File: src/rtl/msftdvip_apb_dec_pkg.sv
// Shared types for the parametrised APB decoder: FSM states, error codes and sizing helpers.
// Optional watchdog build macro: MSFTDVIP_APB_DEC_TIMEOUT_EN.
package msftdvip_apb_dec_pkg;

  typedef enum logic [1:0] {
    IDLE   = 2'd0,
    XFER   = 2'd1,
    DEFRSP = 2'd2,
    TOUT   = 2'd3
  } state_t;

  typedef enum logic [1:0] {
    ERR_NONE    = 2'd0,
    ERR_DECODE  = 2'd1,
    ERR_TIMEOUT = 2'd2,
    ERR_SUB     = 2'd3
  } err_code_t;

  function automatic int cnt_width(input int cycles);
    return (cycles > 1) ? $clog2(cycles) : 1;
  endfunction

  function automatic int idx_width(input int n);
    return (n > 1) ? $clog2(n) : 1;
  endfunction

endpackage

File: src/rtl/msftdvip_apb_dec_addr_match.sv
// Combinational base/mask priority matcher; zero latency, lowest matching index wins on overlap.
module msftdvip_apb_dec_addr_match
  import msftdvip_apb_dec_pkg::*;
#(
  parameter int NUM_SUB = 10,
  parameter int AW      = 32,
  parameter int IW      = 4,
  parameter logic [NUM_SUB*AW-1:0] SUB_BASE = '0,
  parameter logic [NUM_SUB*AW-1:0] SUB_MASK = '0
) (
  input  logic [AW-1:0] i_addr,
  output logic          o_hit_any,
  output logic [IW-1:0] o_idx
);

  // Scan downward so the last assignment is the lowest matching index.
  always_comb begin
    o_hit_any = 1'b0;
    o_idx     = '0;
    for (int k = NUM_SUB - 1; k >= 0; k--) begin
      if ((i_addr & SUB_MASK[k*AW +: AW]) == (SUB_BASE[k*AW +: AW] & SUB_MASK[k*AW +: AW])) begin
        o_hit_any = 1'b1;
        o_idx     = IW'(k);
      end
    end
  end

endmodule

File: src/rtl/msftdvip_apb_decoder_n.sv
// APB 1:NUM_SUB decoder: setup-phase selects are combinational, responses pass through with no added latency;
// the manager stalls while the selected subordinate holds PREADY low (watchdog via MSFTDVIP_APB_DEC_TIMEOUT_EN).
module msftdvip_apb_decoder_n
  import msftdvip_apb_dec_pkg::*;
#(
  parameter int NUM_SUB        = 10,
  parameter int APB_ADDR_WIDTH = 32,
  parameter int APB_DATA_WIDTH = 32,
  parameter logic [NUM_SUB*APB_ADDR_WIDTH-1:0] SUB_BASE = {NUM_SUB{32'h0}},
  parameter logic [NUM_SUB*APB_ADDR_WIDTH-1:0] SUB_MASK = {NUM_SUB{32'hFFFF_F000}},
  parameter int TIMEOUT_CYCLES = 256
) (
  input  logic                                clk_i,
  input  logic                                rst_i,
  input  logic                                psel_mgr_i,
  input  logic                                penable_mgr_i,
  input  logic [APB_ADDR_WIDTH-1:0]           paddr_mgr_i,
  input  logic [APB_DATA_WIDTH-1:0]           pwdata_mgr_i,
  input  logic                                pwrite_mgr_i,
  input  logic [APB_DATA_WIDTH/8-1:0]         pstrb_mgr_i,
  output logic [APB_DATA_WIDTH-1:0]           prdata_mgr_o,
  output logic                                pready_mgr_o,
  output logic                                psuberr_mgr_o,
  output logic [NUM_SUB-1:0]                  psel_sub_o,
  output logic                                penable_sub_o,
  output logic [APB_ADDR_WIDTH-1:0]           paddr_sub_o,
  output logic [APB_DATA_WIDTH-1:0]           pwdata_sub_o,
  output logic                                pwrite_sub_o,
  output logic [APB_DATA_WIDTH/8-1:0]         pstrb_sub_o,
  input  logic [NUM_SUB*APB_DATA_WIDTH-1:0]   prdata_sub_i,
  input  logic [NUM_SUB-1:0]                  pready_sub_i,
  input  logic [NUM_SUB-1:0]                  psuberr_sub_i,
  output logic                                err_valid_o,
  output logic [1:0]                          err_code_o,
  output logic [APB_ADDR_WIDTH-1:0]           err_addr_o,
  input  logic                                err_clr_i
);

  localparam int AW = APB_ADDR_WIDTH;
  localparam int DW = APB_DATA_WIDTH;
  localparam int IW = idx_width(NUM_SUB);

  state_t          r_state;
  logic [IW-1:0]   r_idx;
  logic [AW-1:0]   r_addr;
  logic            r_err_valid;
  err_code_t       r_err_code;
  logic [AW-1:0]   r_err_addr;

  logic            w_hit_any;
  logic [IW-1:0]   w_idx;
  logic            w_sub_rdy;
  logic            w_sub_err;
  logic [DW-1:0]   w_sub_rdata;
  logic            w_tout_hit;
  err_code_t       w_err_evt;

  msftdvip_apb_dec_addr_match #(
    .NUM_SUB  (NUM_SUB),
    .AW       (AW),
    .IW       (IW),
    .SUB_BASE (SUB_BASE),
    .SUB_MASK (SUB_MASK)
  ) u_match (
    .i_addr    (paddr_mgr_i),
    .o_hit_any (w_hit_any),
    .o_idx     (w_idx)
  );

  assign penable_sub_o = penable_mgr_i;
  assign paddr_sub_o   = paddr_mgr_i;
  assign pwdata_sub_o  = pwdata_mgr_i;
  assign pwrite_sub_o  = pwrite_mgr_i;
  assign pstrb_sub_o   = pstrb_mgr_i;

  always_comb begin
    w_sub_rdy   = 1'b0;
    w_sub_err   = 1'b0;
    w_sub_rdata = '0;
    for (int k = 0; k < NUM_SUB; k++) begin
      if (r_idx == IW'(k)) begin
        w_sub_rdy   = pready_sub_i[k];
        w_sub_err   = psuberr_sub_i[k];
        w_sub_rdata = prdata_sub_i[k*DW +: DW];
      end
    end
  end

`ifdef MSFTDVIP_APB_DEC_TIMEOUT_EN
  localparam int CW = cnt_width(TIMEOUT_CYCLES);
  logic [CW-1:0] r_cnt;
  logic          w_xfer_exit;

  assign w_tout_hit  = (r_state == XFER) && psel_mgr_i && penable_mgr_i && !w_sub_rdy &&
                       (r_cnt == CW'(TIMEOUT_CYCLES - 1));
  assign w_xfer_exit = !psel_mgr_i || (penable_mgr_i && w_sub_rdy) || w_tout_hit;

  always_ff @(posedge clk_i or posedge rst_i) begin
    if (rst_i) begin
      r_cnt <= '0;
    end else if (r_state != XFER || w_xfer_exit) begin
      r_cnt <= '0;
    end else if (penable_mgr_i && !w_sub_rdy) begin
      r_cnt <= r_cnt + 1'b1;
    end
  end
`else
  logic w_unused_tout;
  assign w_tout_hit    = 1'b0;
  assign w_unused_tout = (TIMEOUT_CYCLES > 1);
`endif

  always_comb begin
    psel_sub_o    = '0;
    pready_mgr_o  = 1'b0;
    psuberr_mgr_o = 1'b0;
    prdata_mgr_o  = '0;
    w_err_evt     = ERR_NONE;
    case (r_state)
      IDLE: begin
        for (int k = 0; k < NUM_SUB; k++) begin
          psel_sub_o[k] = psel_mgr_i && w_hit_any && (w_idx == IW'(k));
        end
      end
      XFER: begin
        for (int k = 0; k < NUM_SUB; k++) begin
          psel_sub_o[k] = psel_mgr_i && (r_idx == IW'(k));
        end
        pready_mgr_o  = psel_mgr_i && w_sub_rdy;
        psuberr_mgr_o = psel_mgr_i && w_sub_err;
        prdata_mgr_o  = psel_mgr_i ? w_sub_rdata : '0;
        if (psel_mgr_i && penable_mgr_i && w_sub_rdy && w_sub_err) begin
          w_err_evt = ERR_SUB;
        end
      end
      DEFRSP: begin
        if (psel_mgr_i && penable_mgr_i) begin
          pready_mgr_o  = 1'b1;
          psuberr_mgr_o = 1'b1;
          w_err_evt     = ERR_DECODE;
        end
      end
      TOUT: begin
        pready_mgr_o  = 1'b1;
        psuberr_mgr_o = 1'b1;
        w_err_evt     = ERR_TIMEOUT;
      end
      default: ;
    endcase
    // Selects must read as idle for the whole reset window, even with the manager still selecting.
    if (rst_i) begin
      psel_sub_o = '0;
    end
  end

  always_ff @(posedge clk_i or posedge rst_i) begin
    if (rst_i) begin
      r_state     <= IDLE;
      r_idx       <= '0;
      r_addr      <= '0;
      r_err_valid <= 1'b0;
      r_err_code  <= ERR_NONE;
      r_err_addr  <= '0;
    end else begin
      case (r_state)
        IDLE: begin
          if (psel_mgr_i && !penable_mgr_i) begin
            r_idx   <= w_idx;
            r_addr  <= paddr_mgr_i;
            r_state <= w_hit_any ? XFER : DEFRSP;
          end
        end
        XFER: begin
          if (!psel_mgr_i) begin
            r_state <= IDLE;
          end else if (w_tout_hit) begin
            r_state <= TOUT;
          end else if (penable_mgr_i && w_sub_rdy) begin
            r_state <= IDLE;
          end
        end
        DEFRSP: begin
          if (!psel_mgr_i || penable_mgr_i) begin
            r_state <= IDLE;
          end
        end
        TOUT:    r_state <= IDLE;
        default: r_state <= IDLE;
      endcase

      // First error wins; a clear in the same cycle as a new error lets the new one in.
      if (w_err_evt != ERR_NONE && (!r_err_valid || err_clr_i)) begin
        r_err_valid <= 1'b1;
        r_err_code  <= w_err_evt;
        r_err_addr  <= r_addr;
      end else if (err_clr_i) begin
        r_err_valid <= 1'b0;
      end
    end
  end

  assign err_valid_o = r_err_valid;
  assign err_code_o  = r_err_code;
  assign err_addr_o  = r_err_addr;

endmodule

File: config.mk
export PLATFORM = ihp-sg13g2
export DESIGN_NAME = msftdvip_apb_decoder_n
export DESIGN_NICKNAME = d
export VERILOG_FILES = /design/src/rtl/msftdvip_apb_dec_pkg.sv /design/src/rtl/msftdvip_apb_dec_addr_match.sv /design/src/rtl/msftdvip_apb_decoder_n.sv
export SDC_FILE = /design/constraint.sdc
export NUM_CORES = 1
export LEC_CHECK = 0
export BUFFER_PORTS_ARGS = -buffer_cell sg13g2_buf_2
export CAP_MARGIN = 20
export CORE_MARGIN = 20
export CORE_UTILIZATION = 40
export CTS_BUF_LIST = sg13g2_buf_8
export CTS_CLUSTER_DIAMETER = 50
export CTS_CLUSTER_SIZE = 8
export DETAILED_ROUTE_END_ITERATION = 6
export PLACE_DENSITY = 0.79
export SYNTH_ARGS = -nofsm -noshare
export SYNTH_HDL_FRONTEND = slang
export SYNTH_HIERARCHICAL = 1
export SYNTH_SLANG_ARGS = --single-unit
File: constraint.sdc
create_clock -name clk_i -period 1.5 [get_ports clk_i]
set_input_delay 0 -clock clk_i [delete_from_list [all_inputs] [get_ports clk_i]]
set_output_delay 0 -clock clk_i [all_outputs]
set_load 0.005 [all_outputs]
File: ihp-sg13g2_excerpts/config.mk
# Some lines of ihp-sg13g2/config.mk
# The design's config.mk overrides what is set with ?=.
export DONT_USE_CELLS += \
sg13g2_lgcp_1 \
sg13g2_sighold \
sg13g2_slgcp_1 \
sg13g2_dfrbp_2
export CORE_MARGIN ?= 17.5
export PLACE_DENSITY ?= 0.65
export MIN_ROUTING_LAYER    ?= Metal2
export MAX_ROUTING_LAYER    ?= Metal5
File: ihp-sg13g2_excerpts/tech.lef
# Some lines of ihp-sg13g2/lef/sg13g2_tech.lef
LAYER Metal2
  TYPE ROUTING ;
  DIRECTION VERTICAL ;
  PITCH 0.48 ;
  WIDTH 0.20 ;
END Metal2
LAYER Metal3
  TYPE ROUTING ;
  DIRECTION HORIZONTAL ;
  PITCH 0.42 ;
  WIDTH 0.20 ;
END Metal3
LAYER Metal4
  TYPE ROUTING ;
  DIRECTION VERTICAL ;
  PITCH 0.48 ;
  WIDTH 0.20 ;
END Metal4
LAYER Metal5
  TYPE ROUTING ;
  DIRECTION HORIZONTAL ;
  PITCH 0.42 ;
  WIDTH 0.20 ;
END Metal5
# Some lines of ihp-sg13g2/lef/sg13g2_stdcell.lef
SITE CoreSite
  CLASS CORE ;
  SIZE 0.48 BY 3.78 ;
END CoreSite
File: ihp-sg13g2_excerpts/setRC.tcl
# Some lines of ihp-sg13g2/setRC.tcl
# Resistance in kohm and capacitance in pF, per um of wire. Final timing uses extracted values instead.
set_layer_rc -layer Metal2 -resistance 2.53519E-03 -capacitance 1.69121E-04
set_layer_rc -layer Metal3 -resistance 1.54329E-03 -capacitance 1.82832E-04
set_layer_rc -layer Metal4 -resistance 6.31424E-04 -capacitance 1.66454E-04
set_layer_rc -layer Metal5 -resistance 6.84051E-04 -capacitance 8.57431E-05
set_wire_rc -signal -resistance 2.07259E-03 -capacitance 1.73072E-04
set_wire_rc -clock -resistance 2.48603E-03 -capacitance 1.44812E-04
File: ihp-sg13g2_excerpts/cells.lib
/* An excerpt, not the whole library; the values are those that the flow read. It holds, for a
   selection of cell families, the type with the most total area after synthesis. It also covers
   part of the worst setup path after layout. Delay tables are given for some arcs of that path, cut
   to the rows and columns near its slews and loads. Of an arc's conditions, only those that set its
   delay on the path are kept. Further tables are examples, with their first few index points only.
   Other cells, attributes and tables are omitted. */
/* ihp-sg13g2/lib/sg13g2_stdcell_typ_1p20V_25C.lib */
library (sg13g2_stdcell_typ_1p20V_25C) {
  delay_model : table_lookup;
  capacitive_load_unit (1,pf);
  leakage_power_unit : "1pW";
  time_unit : "1ns";
  voltage_unit : "1V";
  nom_temperature : 25;
  nom_voltage : 1.2;
  operating_conditions (sg13g2_stdcell_typ_1p20V_25C) {
    process : 1;
    temperature : 25;
    voltage : 1.2;
  }
  power_lut_template (POWER_7x7ds1) {
    variable_1 : input_transition_time;
    variable_2 : total_output_net_capacitance;
  }
  lu_table_template (TIMING_DELAY_7x7ds1) {
    variable_1 : input_net_transition;
    variable_2 : total_output_net_capacitance;
  }
  power_lut_template (passive_POWER_7x1ds1) {
    variable_1 : input_transition_time;
  }
  cell (sg13g2_a22oi_1) {
    area : 10.8486;
    cell_leakage_power : 138.865;
    pin (Y) {
      direction : "output";
      function : "!((A1*A2)+(B1*B2))";
      internal_power () {
        related_pin : "B2";
        rise_power (POWER_7x7ds1) {
          index_1 ("0.0186, 0.0966");
          index_2 ("0.001, 0.0234, 0.039");
          values ( \
            "0.00281697, 0.00308297, 0.00307013", \
            "0.0025287, 0.00283682, 0.00290259" \
          );
        }
      }
    }
    pin (A1) {
      direction : "input";
      capacitance : 0.00310361;
    }
    pin (A2) {
      direction : "input";
      capacitance : 0.00309569;
    }
    pin (B1) {
      direction : "input";
      capacitance : 0.00303787;
    }
    pin (B2) {
      direction : "input";
      capacitance : 0.00301539;
    }
  }
  cell (sg13g2_and2_1) {
    area : 9.072;
    cell_leakage_power : 137.61;
    pin (X) {
      direction : "output";
      function : "(A*B)";
      timing () {
        related_pin : "B";
        timing_sense : positive_unate;
        timing_type : combinational;
        cell_fall (TIMING_DELAY_7x7ds1) {
          index_1 ("0.0966, 0.174");
          index_2 ("0.001, 0.0234, 0.039");
          values ( \
            "0.0973659, 0.155017, 0.190214", \
            "0.120862, 0.179861, 0.215178" \
          );
        }
      }
    }
    pin (A) {
      direction : "input";
      capacitance : 0.00254256;
    }
    pin (B) {
      direction : "input";
      capacitance : 0.00253612;
    }
  }
  cell (sg13g2_buf_1) {
    area : 7.2576;
    cell_leakage_power : 110.317;
    pin (X) {
      direction : "output";
      function : "A";
    }
    pin (A) {
      direction : "input";
      capacitance : 0.00226339;
    }
  }
  cell (sg13g2_dfrbpq_1) {
    area : 48.9888;
    cell_leakage_power : 510.516;
    pin (Q) {
      direction : "output";
      function : "IQ";
    }
    pin (CLK) {
      direction : "input";
      capacitance : 0.00276968;
      internal_power () {
        rise_power (passive_POWER_7x1ds1) {
          index_1 ("0.0186, 0.0966");
          values ( \
            "0.0110468, 0.0106605" \
          );
        }
      }
    }
    pin (D) {
      direction : "input";
      capacitance : 0.00141962;
    }
    pin (RESET_B) {
      direction : "input";
      capacitance : 0.00508666;
    }
    ff (IQ,IQN) {
      clear : "RESET_B'";
      clocked_on : "CLK";
      next_state : "D";
    }
  }
  cell (sg13g2_dlygate4sd3_1) {
    area : 16.3296;
    pin (X) {
      direction : "output";
      function : "A";
      timing () {
        related_pin : "A";
        timing_sense : positive_unate;
        timing_type : combinational;
        cell_rise (TIMING_DELAY_7x7ds1) {
          index_1 ("0.0186, 0.0966");
          index_2 ("0.001, 0.0234, 0.039");
          values ( \
            "0.345051, 0.422955, 0.467798", \
            "0.385669, 0.463611, 0.508373" \
          );
        }
      }
    }
    pin (A) {
      direction : "input";
      capacitance : 0.00150175;
    }
  }
  cell (sg13g2_inv_1) {
    area : 5.4432;
    pin (Y) {
      direction : "output";
      function : "!(A)";
      timing () {
        related_pin : "A";
        timing_sense : negative_unate;
        timing_type : combinational;
        cell_fall (TIMING_DELAY_7x7ds1) {
          index_1 ("0.0186, 0.0966, 0.174");
          index_2 ("0.0234, 0.039");
          values ( \
            "0.0721482, 0.106608", \
            "0.11785, 0.155482", \
            "0.151895, 0.196172" \
          );
        }
      }
    }
    pin (A) {
      direction : "input";
      capacitance : 0.00286745;
    }
  }
  cell (sg13g2_nand3_1) {
    area : 9.072;
    pin (Y) {
      direction : "output";
      function : "!(A*B*C)";
      timing () {
        related_pin : "B";
        timing_sense : negative_unate;
        timing_type : combinational;
        cell_fall (TIMING_DELAY_7x7ds1) {
          index_1 ("0.0966, 0.174, 0.3294");
          index_2 ("0.001, 0.0234, 0.039");
          values ( \
            "0.0793009, 0.223065, 0.316535", \
            "0.0964369, 0.254611, 0.349713", \
            "0.119542, 0.308527, 0.411013" \
          );
        }
      }
    }
    pin (A) {
      direction : "input";
      capacitance : 0.00287977;
    }
    pin (B) {
      direction : "input";
      capacitance : 0.00300949;
    }
    pin (C) {
      direction : "input";
      capacitance : 0.00297917;
    }
  }
  cell (sg13g2_nand4_1) {
    area : 10.8864;
    cell_leakage_power : 91.5718;
    pin (Y) {
      direction : "output";
      function : "!(A*B*C*D)";
    }
    pin (A) {
      direction : "input";
      capacitance : 0.00287103;
    }
    pin (B) {
      direction : "input";
      capacitance : 0.00301034;
    }
    pin (C) {
      direction : "input";
      capacitance : 0.00302907;
    }
    pin (D) {
      direction : "input";
      capacitance : 0.00299934;
    }
  }
  cell (sg13g2_o21ai_1) {
    area : 9.072;
    pin (Y) {
      direction : "output";
      function : "!((A1+A2)*B1)";
      timing () {
        related_pin : "A2";
        timing_sense : negative_unate;
        timing_type : combinational;
        cell_rise (TIMING_DELAY_7x7ds1) {
          index_1 ("0.0186, 0.0966");
          index_2 ("0.001, 0.0234");
          values ( \
            "0.0584838, 0.216364", \
            "0.0878974, 0.251992" \
          );
        }
      }
      timing () {
        related_pin : "B1";
        timing_sense : negative_unate;
        timing_type : combinational;
        when : "(!A1 * A2)";
        cell_rise (TIMING_DELAY_7x7ds1) {
          index_1 ("0.0186, 0.0966");
          index_2 ("0.001, 0.0234, 0.039");
          values ( \
            "0.0262113, 0.103863, 0.156151", \
            "0.049992, 0.147256, 0.200681" \
          );
        }
      }
    }
    pin (A1) {
      direction : "input";
      capacitance : 0.00337155;
    }
    pin (A2) {
      direction : "input";
      capacitance : 0.0033406;
    }
    pin (B1) {
      direction : "input";
      capacitance : 0.00320963;
    }
  }
}
The excerpt's cells in the synthesized netlist
cells by type
  cell                           count  area (µm²)
  dfrbpq_1                       73     3576.2
  a22oi_1                        205    2224.0
  and2_1                         99     898.1
  buf_1                          106    769.3
  nand4_1                        65     707.6
  o21ai_1                        43     390.1
  nand3_1                        40     362.9
  inv_1                          7      38.1
  types not in the excerpt (27)  187    2516.6
  all cells                      825    11482.8

Cell delays on the worst setup path of the routed design
Loads are pin plus wire capacitance. Wire resistance can move a delay away from a plain table lookup.

launch
  path type = input-to-reg
  input arrival = 0.0000 ns

arc by arc
  cell           timing arc  edge in and out  wire delay to the input (ns)  input slew (ns)  fanout  load capacitance (pF)  cell delay (ns)
  dlygate4sd3_1  A->X        rise->rise       0.0001                        0.0002           1       0.0100                 0.3668
  buf_2          A->X        rise->rise       0.0002                        0.0598           5       0.0265                 0.1150
  inv_1          A->Y        rise->fall       0.0003                        0.0642           6       0.0250                 0.1026
  o21ai_1        A2->Y       fall->rise       0.0002                        0.0867           2       0.0107                 0.1549
  nand3_1        B->Y        rise->fall       0.0001                        0.1413           7       0.0344                 0.3075
  buf_1          A->X        fall->fall       0.0005                        0.3004           8       0.0389                 0.2232
  and2_1         B->X        fall->fall       0.0004                        0.1274           1       0.0047                 0.1163
  o21ai_1        B1->Y       fall->rise       0.0000                        0.0282           1       0.0054                 0.0448
  nand3_1        B->Y        rise->fall       0.0000                        0.1049           1       0.0086                 0.1305

at the end point
  arrival time = 1.5635 ns
  data required time = 1.5925 ns
  path slack = 0.0290 ns

==> metrics <==
GR Metal3 Demand/Resource 23.8%; Yosys Warn Count 4; post-synthesis register bit count 73; worst path required time 1.59 ns; die width 209 um; leakage power 823 nW; share of layout cells above drive strength 1 45.6%; min Tclk post-route 1.47 ns; CP startpoint kind input pin; vias in the first global route 8,754; Hold Violations, Final 0; Mean Syn Cell Area 13.9 sq um; Distinct cells, synth 35; failing checks max-fanout violations; Worst IR Drop VDD 9660 uV; fin cells 1,395; crit path DAT 1.56 ns; cell accounting for the most synthesized area dfrbpq_1; dpl hpwl 45.2 mm; R2R Path End err_addr_o[4]$_DFFE_PP0P_; clk buf depth 2; Pwr Total 6.53 mW; status finished with violations; Site Rows 44; Cell Area, Synth 0.0115 sq mm; area share of the largest cell type after synthesis 31.1%; most common cell after layout, fill and taps aside buf_2; Max Freq 0.680 GHz; # fillers 1,465; Worst setup EP type flop; Hold Path Sink pstrb_sub_o[1]; largest net degree at the start of global routing 17; top cells by area, synth dfrbpq_1, a22oi_1, and2_1, buf_1, nand4_1; via/cell ratio 6.71; Synth Instances 825; Crit Path Max Fanout 8; IO Count 563; RR Startpoint r_idx[2]$_DFFE_PP0P_; starting density of the core 40.9%; placed insts 1,301; Worst Hold Launch pstrb_mgr_i[1]; R2R depth 11; RSZ-0062 raised after global routing true; CTS buffer count 17; Layout area overhead 51.4%; wire per inst 38.5 um; WL final 53.7 mm; first-pass GRT wire length 74.1 mm; Antenna diodes 0; worst hold path type in -> out; Buffers on Ports 488; worst-skew pair later-pin latency 0.23 ns; max-slew headroom at the worst pin 88.0%; DRC 0; most frequent cells in the layout buf_2, a22oi_1, and2_1, buf_1, dfrbpq_1; max-fanout violation count 1; antenna viol nets, final 0; Min-Delay Path Depth 0; Clock Sinks 73; Worst Setup Path Type in -> reg; GRT overflow 0; CTS tree built; DRT iter0 DRCs 800; Worst-Margin Slew 0.300 ns; Tapcell Cnt 0; Global Route Metal4 Usage 2.28%; total power per unit cell area 375 mW/mm^2; Final period util 98.1%; max cap viols 0; CP Launch Point penable_mgr_i; Fin Hold WS 0.00000419 ns; DIE AREA 0.0439 sq mm; TritonRoute pass-1 iters 5; GRT Max-Usage Layer Metal2; Die Y 209 um; Core Box Area 0.0281 sq mm; Final setup violation count 0; GPL Wtd Cong 0.783; reg2reg setup slack 0.03 ns; clock-pin slew on the worst setup and hold paths 0.03 ns; Worst Clk Skew 0.00790 ns; Global Route Usage Sum 15.3%; post-synthesis sequential area ratio 31.1%; H-tree depth 4; GR Layer Usage Metal2 36.7%; Root Driver buf_8; via count 9,360; Slew Viols, Final 0; NumNets Final 1,804; initial antenna violation count 0
## power by group
| group | switching [mW] | internal (mW) |
|---|---|---|
| Combinational | 1.08 | 1.20 |
| Clock | 0.540 | 0.837 |
| Sequential | 0.126 | 2.74 |
## cell usage after synthesis (all sizes together)
| cell type | number |
|---|---|
| a22oi | 205 |
| buf | 162 |
| and2 | 99 |
| dfrbpq | 73 |
| nand4 | 65 |
| o21ai | 43 |
| nand3 | 40 |
| mux2 | 35 |
| nor2 | 23 |
| nand3b | 10 |
| nor4 | 10 |
| nand2 | 9 |
| a21oi | 8 |
| inv | 8 |
| nand2b | 8 |
| nor2b | 7 |
| and3 | 6 |
| nor3 | 5 |
| or2 | 3 |
| a221oi | 2 |
| and4 | 2 |
| a21o | 1 |
| tielo | 1 |
## area by class of cell
cell class                 count  area (sq um)  area share [%]
clock buffer                  17           401            2.30
clock inverter                 7          38.1           0.219
inverter                       8          47.2           0.271
multi-input combinational    581          6260            36.0
sequential                    73          3580            20.6
tie                            4          29.0           0.167
timing repair buffer         705          7050            40.5
## critical path: stages
cell	delay, ns
dlygate4sd3_1	0.37
buf_2	0.12
inv_1	0.10
o21ai_1	0.15
nand3_1	0.31
buf_1	0.22
and2_1	0.12
o21ai_1	0.04
nand3_1	0.13
## metal layers
layer   up-vias  wire (um)  part of all wire, %
Metal5        -        245                 0.46
Metal4       31       5100                  9.5
Metal3      664      23700                   44
Metal2     4414      24700                   46
Metal1     4251          -                    -
## worst max path at each step
stage	end	slack, ns
after floorplan	err_addr_o[10]$_DFFE_PP0P_	0.27
after global routing	err_addr_o[30]$_DFFE_PP0P_	-0.09
after CTS	err_addr_o[31]$_DFFE_PP0P_	0.00008
after detailed placement	err_addr_o[19]$_DFFE_PP0P_	-0.04
final	err_addr_o[4]$_DFFE_PP0P_	0.03
after global placement	err_addr_o[29]$_DFFE_PP0P_	0.1
## per-stage QoR
step                      area [sq um]  TNS [ns]  setup slack, ns  utilization [%]
final                            17400         0           0.0290             61.9
after global routing             17400     -1.00          -0.0871             61.9
after CTS                        16800         0        0.0000778             59.6
after detailed placement         15600    -0.339          -0.0370             55.6
after global placement           15600         0           0.0996             55.5
after floorplan                  11500         0            0.274                -
## registers in the layout (all words and copies together) (netlist names)
register,flops
err_addr_o,32
err_code_o,2
err_valid_o,1
r_addr,32
r_idx,4
r_state,2
## cell families after synthesis
kind of cell	synth area share, %
and+or+nand+nor	24.6
buffers and inverters	14.9
AOI/OAI and AO/OA	23.8
DFF	31.1
other	0.0632
muxes	5.53
## what timing repair did
item                                   in CTS  in global routing
gates resized for setup                    26                 77
pin swaps                                   5                 58
hold buffers                               32                  2
setup buffers                              10                 27
endpoints found under the hold margin      31                  2
setup endpoints to repair                  50                 73
Note: power is estimated with default switching activity, not from simulation.
